--- src/rtl/trap_unit.sv ---
// Machine-mode trap unit: ecall entry, mret return and the trap CSRs; redirect one cycle after accept.
// No backpressure: o_busy stalls issue while a redirect is in flight, and inputs are ignored meanwhile.
module trap_unit #(
    parameter logic [31:0] RESET_MTVEC = 32'h0000_0000
) (
    input  logic        i_clk,
    input  logic        i_rst,
    input  logic        i_ecall,
    input  logic        i_mret,
    input  logic [31:0] i_pc,
    input  logic        i_csrWrite,
    input  logic [11:0] i_csrAddr,
    input  logic [31:0] i_csrWdata,
    output logic [31:0] o_csrRdata,
    output logic        o_redirect,
    output logic [31:0] o_redirectPc,
    output logic        o_busy
);

    localparam logic [11:0] ADDR_MSTATUS  = 12'h300;
    localparam logic [11:0] ADDR_MTVEC    = 12'h305;
    localparam logic [11:0] ADDR_MSCRATCH = 12'h340;
    localparam logic [11:0] ADDR_MEPC     = 12'h341;
    localparam logic [11:0] ADDR_MCAUSE   = 12'h342;

    typedef enum logic [1:0] {
        IDLE,
        ENTER,
        RETURN
    } state_t;

    state_t      state;
    state_t      state_nxt;
    logic        mie;
    logic        mpie;
    logic [31:0] mscratch;
    logic [31:0] mtvec;
    logic [31:0] mepc;
    logic [31:0] mcause;

    logic accept_ecall;
    logic accept_mret;
    logic csr_we;

    // ecall wins over mret; a CSR write never lands in the same cycle as a trap event
    assign accept_ecall = (state == IDLE) && i_ecall;
    assign accept_mret  = (state == IDLE) && i_mret && !i_ecall;
    assign csr_we       = (state == IDLE) && i_csrWrite && !i_ecall && !i_mret;

    always_ff @(posedge i_clk or posedge i_rst) begin
        if (i_rst) begin
            state <= IDLE;
        end else begin
            state <= state_nxt;
        end
    end

    always_comb begin
        state_nxt    = state;
        o_redirect   = 1'b0;
        o_redirectPc = 32'h0000_0000;
        o_busy       = 1'b0;
        case (state)
            IDLE: begin
                if (accept_ecall) begin
                    state_nxt = ENTER;
                end else if (accept_mret) begin
                    state_nxt = RETURN;
                end
            end
            ENTER: begin
                o_redirect   = 1'b1;
                o_redirectPc = {mtvec[31:2], 2'b00};
                o_busy       = 1'b1;
                state_nxt    = IDLE;
            end
            RETURN: begin
                o_redirect   = 1'b1;
                o_redirectPc = mepc;
                o_busy       = 1'b1;
                state_nxt    = IDLE;
            end
            default: begin
                state_nxt = IDLE;
            end
        endcase
    end

    always_ff @(posedge i_clk or posedge i_rst) begin
        if (i_rst) begin
            mie      <= 1'b0;
            mpie     <= 1'b0;
            mscratch <= 32'h0000_0000;
            mtvec    <= RESET_MTVEC;
            mepc     <= 32'h0000_0000;
            mcause   <= 32'h0000_0000;
        end else if (accept_ecall) begin
            mepc   <= i_pc & ~32'd3;
            mcause <= 32'd11;
            mpie   <= mie;
            mie    <= 1'b0;
        end else if (accept_mret) begin
            mie  <= mpie;
            mpie <= 1'b1;
        end else if (csr_we) begin
            case (i_csrAddr)
                ADDR_MSTATUS: begin
                    mie  <= i_csrWdata[3];
                    mpie <= i_csrWdata[7];
                end
                ADDR_MTVEC:    mtvec    <= i_csrWdata;
                ADDR_MSCRATCH: mscratch <= i_csrWdata;
                ADDR_MEPC:     mepc     <= i_csrWdata & ~32'd3;
                ADDR_MCAUSE:   mcause   <= i_csrWdata;
                default: ;
            endcase
        end
    end

    // MPP is hardwired to machine mode
    always_comb begin
        o_csrRdata = 32'h0000_0000;
        case (i_csrAddr)
            ADDR_MSTATUS:  o_csrRdata = {19'b0, 2'b11, 3'b0, mpie, 3'b0, mie, 3'b0};
            ADDR_MTVEC:    o_csrRdata = mtvec;
            ADDR_MSCRATCH: o_csrRdata = mscratch;
            ADDR_MEPC:     o_csrRdata = mepc;
            ADDR_MCAUSE:   o_csrRdata = mcause;
            default:       o_csrRdata = 32'h0000_0000;
        endcase
    end

endmodule

--- config.mk ---
export PLATFORM = ihp-sg13g2
export DESIGN_NAME = trap_unit
export DESIGN_NICKNAME = d
export VERILOG_FILES = /design/src/rtl/trap_unit.sv
export SDC_FILE = /design/constraint.sdc
export NUM_CORES = 1
export LEC_CHECK = 0
export BUFFER_PORTS_ARGS = -buffer_cell sg13g2_buf_2
export CORE_MARGIN = 22
export CORE_UTILIZATION = 40
export CTS_CLUSTER_DIAMETER = 200
export DETAILED_ROUTE_END_ITERATION = 6
export PLACE_DENSITY = 0.69
export SLEW_MARGIN = 20
export SYNTH_ARGS = -nofsm -noshare
export SYNTH_HDL_FRONTEND = slang
export SYNTH_SLANG_ARGS = --single-unit
--- constraint.sdc ---
create_clock -name i_clk -period 7.6 [get_ports i_clk]
set_input_delay 1.9 -clock i_clk [delete_from_list [all_inputs] [get_ports i_clk]]
set_output_delay 1.9 -clock i_clk [all_outputs]
set_load 0.005 [all_outputs]
# After elaboration in Yosys (flattened, before gate mapping)
# Index checks and enable logic that the tools add are counted.
op_classes:
  n_eq_ne: 9
  muxes: 22
  n_bitwise: 2
  n_reduce_logical: 20
ops:
  columns: ["operator", "n"]
  rows:
  - ["$mux 32", 8]
  - ["$pmux 32 s5", 1]
  - ["$pmux 32 s2", 1]
  - ["$eq 12x10->1 const B", 5]
  - ["$mux 1", 9]
  - ["$reduce_and 4->1", 2]
  - ["$logic_and 1x1->1", 6]
  - ["$mux 2", 3]
  - ["$reduce_and 3->1", 2]
  - ["$reduce_bool 2->1", 3]
  - ["$reduce_bool 3->1", 2]
  - ["$ne 3x3->1 const B", 1]
  - ["$eq 2x1->1 const B", 1]
  - ["$eq 2x2->1 const B", 1]
  - ["$logic_not 1->1", 2]
  - ["$logic_not 2->1", 1]
  - ["$ne 2x2->1 const B", 1]
  - ["$not 1->1", 2]
  - ["$reduce_and 2->1", 1]
  - ["$reduce_or 2->1", 1]
totals:
  regBits: 132
  input_bits: 81
  out_inout_bits: 66

# Logic depth before layout (Yosys ltp)
# Gate-level depths: netlist of run 1.
logic_depth:
  depth_word: 7
  ltp_mapped: 8
  depth_no_buf: 5

# Worst setup path before layout of run 1
# No wires, ideal clock.
synth_path:
  kind: "input to output"
  start: "input port i_csrAddr[2]"
  end: "output port o_csrRdata[10]"
  arrival_ps: 2698
  required_ps: 5700
  path_slack_ps: 3002
  cell_stages: 7
  n_path_buf: 3
  cell_sequence: "or4_1 -> buf_4 -> nor4_1 -> buf_2 -> buf_1 -> nand2_1 -> nand3_1"
synth_via:
  elab_chain_len: 2
  word_cells_on_any_way: 6
synth_rtl:
  columns: ["element", "line_no", "source"]
  rows:
  - ["start: declaration", "12", "input logic [11:0] i_csrAddr,"]
  - ["$eq 12x10->1", "123", "case (i_csrAddr)"]
  - ["$pmux 32 s5 (*)", "123", null]
  - ["end: declaration", "14", "output logic [31:0] o_csrRdata,"]
# Mark *: on every way between the ends. The rest lies on a longest branch, timed or not.

# Final worst setup path of run 1
layout_path:
  start: "input port i_csrAddr[2]"
  end: "output port o_csrRdata[31]"
# The elaborated chain is that of the path after synthesis.

==> flow_metrics.py, run 1 <==
metrics = {
    "setup_path": {
        "cp-end-kind": "primary output",
        "cp_cell_sequence": "buf_2 -> or4_1 -> nor4_1 -> buf_2 -> buf_1 -> nand2_1 -> nand3_1 -> buf_2",
        "required_ns": 5.70,
        "slowest_delay_ns": 0.64,
        "startpoint_type": "primary input",
        "critPathKind": "in -> out",
        "worstPathMaxFanout": 8,
        "path_buf_inv": 4,
        "cp.arrival_ns": 3.60,
        "slowest_stage": "nor4_1",
        "crit_family": "simple AND/OR/NAND/NOR gates",
        "path_common_cell": "buf_2",
    },
    "detailed_routing": {
        "routed_wl_mm": 36.0,
        "drtIter0Drc": 433,
        "wl_per_cell_um": 32.8,
        "ant_nets": 0,
        "avgViaCountPerCell": 6.60,
        "first_pass_iters": 5,
        "num_vias": 7242,
        "route.detailed.drc": 0,
        "wl_metal2_mm": 17.5,
        "wl_metal4_mm": 1.88,
        "wl_metal3_mm": 16.5,
    },
    "sta": {
        "finalHoldViolations": 0,
        "slew_headroom": 0.690,
        "slew_viol_final": 0,
        "clock.fmax_mhz": 182,
        "setup_violations": 0,
        "fin_tns_setup_ns": 0,
        "rsz0062_at_grt": "false",
        "period_needed_ns": 5.50,
        "tightest_slew_ns": 0.777,
        "fin_crit_sh": 0.724,
        "drv_fanout": 1,
        "clock_skew_ns": 0.00720,
    },
    "synthesis": {
        "synth_xor_area_frac": 0,
        "synth_compound_area_frac": 0.116,
        "synthTopCellsByArea": "dfrbpq_1 (45%), mux2_1 (16%), nand3_1 (7.8%)",
        "ys_ff_latch": 130,
        "synth.distinct_cells": 29,
        "yosys.area.top_type": "dfrbpq_1",
        "syn_avg_cell_area_um2": 16.4,
        "syn-instance-count": 869,
        "yosysMostFrequentCell": "dfrbpq_1",
        "synthSimpleGateAreaFrac": 0.172,
        "syn_area_mm2": 0.0142,
        "synth_top_area_frac": 0.448,
        "yosys_warnings": 1,
        "synthFlopType": "dfrbpq_1",
        "synth_common_cells": "dfrbpq_1 (130), mux2_1 (124), nand3_1 (122)",
        "muxShareOfSynthArea": 0.158,
        "yosysSeqAreaShare": 0.448,
        "synth_comb_area_leader": "simple AND/OR/NAND/NOR gates",
    },
    "floorplanning": {
        "start_util": 0.408,
        "dieArea_mm2": 0.0541,
        "fp-row-count": 49,
        "ios": 147,
        "core_mm2": 0.0349,
        "die_w_um": 233,
        "tap_cells": 0,
        "die_h_um": 233,
    },
    "clock_tree": {
        "post_cts_resized": 0,
        "tritoncts": "built",
        "cts_sinks": 130,
        "cts.clk_slew.worst_paths_ns": 0.02,
        "h-tree-depth": 5,
        "cts_buffer_depth": 3,
        "cts_setup_buffers": 0,
        "root_buffer": "buf_8",
        "cts_buffers": 49,
        "clk_latency_ns": 0.37,
        "hold_buffers": 0,
    },
    "worst_hold_path": {
        "hold_path_class": "reg -> reg",
    },
    "placement": {
        "post-dp-hpwl_mm": 28.1,
        "place_inst": 1046,
        "io_buffers": 142,
        "gp_congestion": 0.552,
    },
    "power_and_ir_drop": {
        "power.leakage_nw": 1220,
        "seqPwrFrac": 0.481,
        "ir_drop_mv": 2.93,
        "powerDensity_mw_per_mm2": 116,
        "power.internal_mw": 1.61,
        "switchingPower_uw": 355,
        "combPwrFrac": 0.072,
        "swShare": 0.180,
        "clkPwrFrac": 0.447,
    },
    "global_routing": {
        "grt_use_total": 0.0879,
        "grt_pass1_vias": 7458,
        "antenna_found_initial": 0,
        "grt_pass1_wl_mm": 54.0,
        "grt_overflow_total": 0,
        "grt_max_degree": 17,
    },
    "layout": {
        "drive_gt1_frac": 0.180,
        "fin_cells": 1097,
        "fin_nets": 1178,
        "syn2layout_area_growth_pct": 19.1,
        "diodes": 0,
        "finish.utilization": 0.486,
    },
    "status": {
        "outcome": "complete, but fails checks",
        "violations": "fanout limit",
    },
    "flow_run": {
        "max-cap-violations": 0,
    },
}
placed cells by master (no fill, tap or decap):
| master | n |
|---|---|
| a221oi_1 | 2 |
| nand4_1 | 33 |
| nand2_1 | 35 |
| nand2b_1 | 7 |
| dfrbpq_1 | 130 |
| a21oi_1 | 64 |
| nor2_1 | 6 |
| nand3_1 | 122 |
| nor4_1 | 2 |
| and3_1 | 1 |
| a22oi_1 | 62 |
| nor3_1 | 4 |
| o21ai_1 | 40 |
| buf_8 | 33 |
| buf_2 | 143 |
| nor3_2 | 2 |
| mux2_1 | 124 |
| buf_1 | 122 |
| or2_1 | 3 |
| buf_16 | 16 |
| tielo | 2 |
| inv_1 | 98 |
| and4_2 | 1 |
| and4_1 | 3 |
| or4_1 | 3 |
| nor2b_1 | 4 |
| and2_1 | 33 |
| nor4_2 | 2 |
power groups by stage:
stage	combinational, mW	sequential (mW)	clock [mW]
6_report	0.142	0.947	0.879
5_1_grt	0.156	0.948	0.919
3_5_place_dp	0.139	0.953	0
4_1_cts	0.140	0.946	0.883
3_3_place_gp	0.137	0.953	0
2_1_floorplan	0.0825	0.955	0
through the flow:
step	hold slack (ns)	area (um^2)	setup WS, ns	total power, mW
6_report	0.314	16900	2.10	1.97
2_1_floorplan	0.299	14200	3.00	1.04
5_1_grt	0.324	16900	1.85	2.02
3_3_place_gp	0.308	15400	2.03	1.09
4_1_cts	0.317	16900	2.03	1.97
3_5_place_dp	0.311	15400	2.06	1.09
sequential cells by signal, indices dropped and copies added, names as in the netlist:
| register | count |
|---|---|
| mtvec | 32 |
| mcause | 32 |
| mscratch | 32 |
| mepc | 30 |
| mie | 1 |
| state | 2 |
| mpie | 1 |
final timing paths:
path	startpoint	end	slack, ns	depth (start not counted)
min in group asynchronous	i_rst	mepc[9]	1.83	2
max in group asynchronous	i_rst	mcause[22]	4.50	7
max	i_csrAddr[2]	o_csrRdata[31]	2.10	8
min	mscratch[26]	mscratch[26]	0.31	1
min reg2reg	mscratch[26]	mscratch[26]	0.31	1
max reg2reg	state[0]	mscratch[14]	5.58	7
final cells by class:
| cell class | count | area, um^2 |
|---|---|---|
| clock inverters | 2 | 10.9 |
| inverters | 96 | 523 |
| flip-flops and latches | 130 | 6370 |
| multi-input cells | 553 | 6340 |
| repair buffers | 265 | 2180 |
| tie cells | 2 | 14.5 |
| fillers | 2060 | 17900 |
| clock buffers | 49 | 1500 |
cells by family (layout without fill, tap and decap cells):
kind of cell | Yosys count | in the layout
AO/OA/AOI/OAI | 168 | 168
multiplexers | 124 | 124
flip-flops | 130 | 130
buffers and inverters | 185 | 412
other | 1 | 2
AND/OR/NAND/NOR | 261 | 261
layer usage:
| layer | vias to the layer above | share of wire | global-route usage |
|---|---|---|---|
| Metal3 | 306 | 0.46 | 0.145 |
| Metal2 | 3322 | 0.49 | 0.212 |
| Metal1 | 3609 | - | - |
| Metal4 | 5 | 0.052 | 0.00178 |
| Metal5 | - | 0.00086 | 0 |
worst reg2reg max path, stage by stage (launching register included):
cell,delay [ns]
dfrbpq_1,0.21
nor4_2,0.21
and2_1,0.19
buf_1,0.17
and4_1,0.37
buf_1,0.24
buf_1,0.28
mux2_1,0.22
(Power assumes the default switching activity.)
==> run 2: changes to the inputs <==
clock period = 5.4 ns   (was 7.6 ns; I/O delays follow)
==> run 2 against run 1 <==
Effect of this change:
- the flow still finishes with violations (fanout limit)
- register-to-register slack got worse by 2.1 ns
- sequential power rose by 40%
- clock power rose by 41%
- final cell count fell by 0.27%
- sequential share of layout area barely moved
- die area did not move
- via count rose by 0.57%
- global-route usage rose by 0.12 points
- utilization barely moved
- non-clock buffer count fell by 3
- final area barely moved
- first-iteration DRC count rose by 14%
- critical endpoint unchanged
==> flow_metrics.py, run 2 (same netlist as run 1, synthesis figures left out) <==
metrics = {
    "status": {
        "outcome": "complete, but fails checks",
        "violations": "fanout limit",
    },
    "sta": {
        "rsz0062_at_grt": "false",
        "slew_headroom": 0.731,
        "finalHoldViolations": 0,
        "fin_crit_sh": 0.803,
        "holdWs_ns": 0.315,
        "clock_skew_ns": 0.00516,
        "drv_fanout": 1,
        "period_needed_ns": 4.34,
        "slew_viol_final": 0,
        "fin_tns_setup_ns": 0,
        "setup_violations": 0,
        "tightest_slew_ns": 0.676,
        "clock.fmax_mhz": 231,
    },
    "layout": {
        "fin_cells": 1094,
        "diodes": 0,
        "fin_nets": 1175,
        "multi_input_area_mm2": 0.00634,
        "syn2layout_area_growth_pct": 19.0,
        "layout_common_cells": "buf_2 (143), dfrbpq_1 (130), mux2_1 (124)",
        "register_area_mm2": 0.00637,
        "drive_gt1_frac": 0.181,
        "nFillCells": 2043,
        "final_common_cell": "buf_2",
        "top_regs": "mcause x32, mscratch x32, mtvec x32",
    },
    "clock_tree": {
        "cts_setup_buffers": 0,
        "post_cts_resized": 0,
        "cts_buffer_depth": 3,
        "cts_sinks": 130,
        "root_buffer": "buf_8",
        "hold_buffers": 0,
        "h-tree-depth": 5,
        "cts_buffers": 49,
        "clk_latency_ns": 0.37,
        "tritoncts": "built",
        "cts.clk_slew.worst_paths_ns": 0.02,
    },
    "detailed_routing": {
        "wl_per_cell_um": 33.6,
        "first_pass_iters": 4,
        "drtIter0Drc": 495,
        "avgViaCountPerCell": 6.66,
        "routed_wl_mm": 36.8,
        "num_vias": 7283,
        "route.detailed.drc": 0,
        "ant_nets": 0,
    },
    "global_routing": {
        "grt_use_total": 0.0891,
        "antenna_found_initial": 0,
        "grt_pass1_wl_mm": 54.8,
        "grt_overflow_total": 0,
        "grt_pass1_vias": 7411,
        "grt_max_degree": 17,
    },
    "floorplanning": {
        "die_h_um": 233,
        "start_util": 0.408,
        "fp-row-count": 49,
        "die_w_um": 233,
        "core_mm2": 0.0349,
        "tap_cells": 0,
        "dieArea_mm2": 0.0541,
        "ios": 147,
    },
    "setup_path": {
        "worstPathMaxFanout": 8,
        "cp.arrival_ns": 2.99,
        "critPathKind": "in -> out",
        "startpoint_type": "primary input",
        "path_common_cell": "buf_2",
        "required_ns": 4.05,
        "slowest_stage": "nor4_1",
        "cp-end-kind": "primary output",
        "cp_cell_sequence": "buf_2 -> or4_1 -> nor4_1 -> buf_4 -> buf_2 -> nand2_1 -> nand3_1 -> buf_2",
        "slowest_delay_ns": 0.57,
    },
    "power_and_ir_drop": {
        "powerDensity_mw_per_mm2": 164,
        "ir_drop_mv": 1.87,
        "power.leakage_nw": 1220,
    },
    "placement": {
        "io_buffers": 142,
        "post-dp-hpwl_mm": 28.7,
        "gp_congestion": 0.558,
        "place_inst": 1043,
    },
    "flow_run": {
        "max-cap-violations": 0,
    },
    "worst_hold_path": {
        "hold_path_class": "reg -> reg",
    },
}
run 2: cell count changes in the layout (fill, tap and decap cells not counted):
cell,previous run,this run
buf_1,122,118
buf_4,0,1
run 2: stage by stage:
step,area [um^2],total power [mW],setup slack (ns),utilization
finish,16900,2.78,1.06,0.486
detailed placement,15400,1.54,1.06,0.442
global placement,15400,1.53,1.06,0.442
global route,16900,2.85,0.842,0.486
floorplan,14200,1.46,1.62,-
CTS,16900,2.78,1.06,0.486
run 2: final timing paths:
kind,startpoint,end,slack (ns),cells after the start
worst max-delay path,i_csrAddr[2],o_csrRdata[31],1.06,8
worst min-delay path,mscratch[25],mscratch[25],0.32,1
worst max register to register,state[1],mscratch[24],3.48,6
worst min register to register,mscratch[25],mscratch[25],0.32,1
max in group asynchronous,i_rst,mepc[27],3.05,6
min in group asynchronous,i_rst,mtvec[10],1.33,2
run 2: layer usage:
metal | vias to the layer above | routed length, um | GRT usage
Metal3 | 272 | 16600 | 0.144
Metal1 | 3606 | - | -
Metal4 | 4 | 1790 | 0.00267
Metal2 | 3401 | 18300 | 0.218
Metal5 | - | 42 | 0
run 2: layout make-up:
class                      instances  share of cell area
sequential                       130               0.376
multi-input combinational        553               0.374
timing repair buffer             262               0.128
clock buffer                      49              0.0889
inverter                          96              0.0309
tie                                2            0.000858
clock inverter                     2            0.000643
run 2: power by group:
group	total (mW)	internal (mW)	switching (mW)
Combinational	0.200	0.0731	0.127
Sequential	1.33	1.32	0.0150
Clock	1.24	0.878	0.364
Total	2.78	2.27	0.506
run 2: critical path, delay by kind of cell:
family,cells,cell delay [ns]
buffers and inverters,4,0.63
AND/OR/NAND/NOR,4,0.99
==> run 3: changes to the inputs <==
clock period = 4.3 ns   (was 5.4 ns; I/O delays follow)
==> run 3 against run 2 <==
Effect of this change:
- the flow still finishes with violations (fanout limit)
- sequential power increased by 26%
- first-iteration DRC count increased by 3.0%
- non-clock buffer count increased by 5
- total power increased by 26%
- hold slack got worse by 0.0011 ns
- global-route usage decreased by 0.068 points
==> flow_metrics.py, run 3 (same netlist as run 1, synthesis figures left out) <==
metrics = {
    "detailed_routing": {
        "avgViaCountPerCell": 6.67,
        "wl_metal2_mm": 17.9,
        "routed_wl_mm": 36.4,
        "ant_nets": 0,
        "num_vias": 7327,
        "dr.max_layer_used": "Metal5",
        "first_pass_iters": 5,
        "wl_metal4_mm": 1.75,
        "drtIter0Drc": 510,
        "route.detailed.drc": 0,
        "wl_metal3_mm": 16.7,
        "wl_per_cell_um": 33.2,
    },
    "global_routing": {
        "antenna_found_initial": 0,
        "grt_pass1_wl_mm": 54.4,
        "grt_max_degree": 17,
        "grt_overflow_total": 0,
        "grt_pass1_vias": 7441,
        "grt_use_total": 0.0884,
    },
    "power_and_ir_drop": {
        "power.leakage_nw": 1230,
        "powerDensity_mw_per_mm2": 206,
        "ir_drop_mv": 3.84,
    },
    "sta": {
        "drv_fanout": 1,
        "fin_crit_sh": 0.855,
        "fin_tns_setup_ns": 0,
        "setup_ws_ns": 0.625,
        "clock.fmax_mhz": 272,
        "setup_violations": 0,
        "period_needed_ns": 3.67,
        "rsz0062_at_grt": "false",
        "clock_skew_ns": 0.00948,
        "tightest_slew_ns": 0.504,
        "finalHoldViolations": 0,
        "slew_viol_final": 0,
        "holdWs_ns": 0.314,
        "slew_headroom": 0.799,
    },
    "setup_path": {
        "cp-end-kind": "primary output",
        "required_ns": 3.22,
        "reg2regPathDepth": 8,
        "worstPathMaxFanout": 8,
        "critPathKind": "in -> out",
        "startpoint_type": "primary input",
        "cp.arrival_ns": 2.60,
    },
    "clock_tree": {
        "cts_sinks": 130,
        "tritoncts": "built",
        "hold_buffers": 0,
        "h-tree-depth": 5,
        "cts_buffer_depth": 3,
        "cts_setup_buffers": 0,
        "cts_buffers": 49,
        "clk_latency_ns": 0.37,
        "cts.clk_slew.worst_paths_ns": 0.02,
        "post_cts_resized": 0,
        "root_buffer": "buf_8",
    },
    "floorplanning": {
        "core_mm2": 0.0349,
        "die_w_um": 233,
        "die_h_um": 233,
        "start_util": 0.408,
        "ios": 147,
        "fp-row-count": 49,
        "dieArea_mm2": 0.0541,
        "tap_cells": 0,
    },
    "layout": {
        "diodes": 0,
        "final_common_cell": "buf_2",
        "syn2layout_area_growth_pct": 19.2,
        "drive_gt1_frac": 0.179,
        "finish.utilization": 0.487,
        "top_regs": "mcause x32, mscratch x32, mtvec x32",
        "fin_nets": 1180,
        "layout_common_cells": "buf_2 (143), dfrbpq_1 (130), mux2_1 (124), buf_1 (124), nand3_1 (122)",
    },
    "placement": {
        "gp_congestion": 0.547,
        "post-dp-hpwl_mm": 28.6,
        "post-place-ws_ns": 0.668,
        "io_buffers": 142,
    },
    "worst_hold_path": {
        "hold_path_class": "reg -> reg",
        "hold_path_depth": 1,
    },
    "status": {
        "violations": "fanout limit",
        "outcome": "complete, but fails checks",
    },
    "flow_run": {
        "max-cap-violations": 0,
    },
}
[run 3: cell count changes in the layout (fill, tap and decap cells not counted), sizes merged]
cell and delta:
buf +5
[run 3: stage by stage]
stage | area (um^2) | total power, mW | std cells
2_1_floorplan | 14200 | 1.83 | 870
3_3_place_gp | 15400 | 1.93 | 1048
3_5_place_dp | 15400 | 1.93 | 1048
4_1_cts | 17000 | 3.49 | 1099
5_1_grt | 17000 | 3.58 | 1099
6_report | 17000 | 3.49 | 1099
[run 3: critical path: stages]
cell     delay [ns]
buf_2          0.08
or4_1          0.28
nor2_1         0.35
buf_1          0.29
buf_1          0.23
nand3_1        0.12
nand3_1        0.08
buf_2          0.10
[run 3: path summary, 6_finish.rpt]
check	to	start	slack, ns
hold reg to reg	mscratch[26]	mscratch[26]	0.31
setup / recovery	o_csrRdata[4]	i_csrAddr[2]	0.63
setup reg to reg	mcause[27]	state[0]	2.09
hold / removal	mscratch[26]	mscratch[26]	0.31
min in group asynchronous	mscratch[15]	i_rst	1.11
max in group asynchronous	mscratch[21]	i_rst	2.17
[run 3: metal layers]
metal / up-vias / global-route usage
Metal1: 3615 / -
Metal2: 3411 / 0.212
Metal3: 297 / 0.146
Metal4: 4 / 0.00299
Metal5: - / 0
[run 3: layout make-up]
class,count,area (um^2)
tie cells,2,14.5
fillers,2021,17900
inverters,96,523
clock inverters,2,10.9
multi-input cells,553,6340
repair buffers,267,2200
clock buffers,49,1500
flip-flops and latches,130,6370
[run 3: power by group]
group	switching [mW]	internal [mW]	total, mW
logic	0.159	0.0919	0.251
registers	0.0188	1.65	1.67
clock network	0.460	1.10	1.56
total	0.638	2.85	3.49
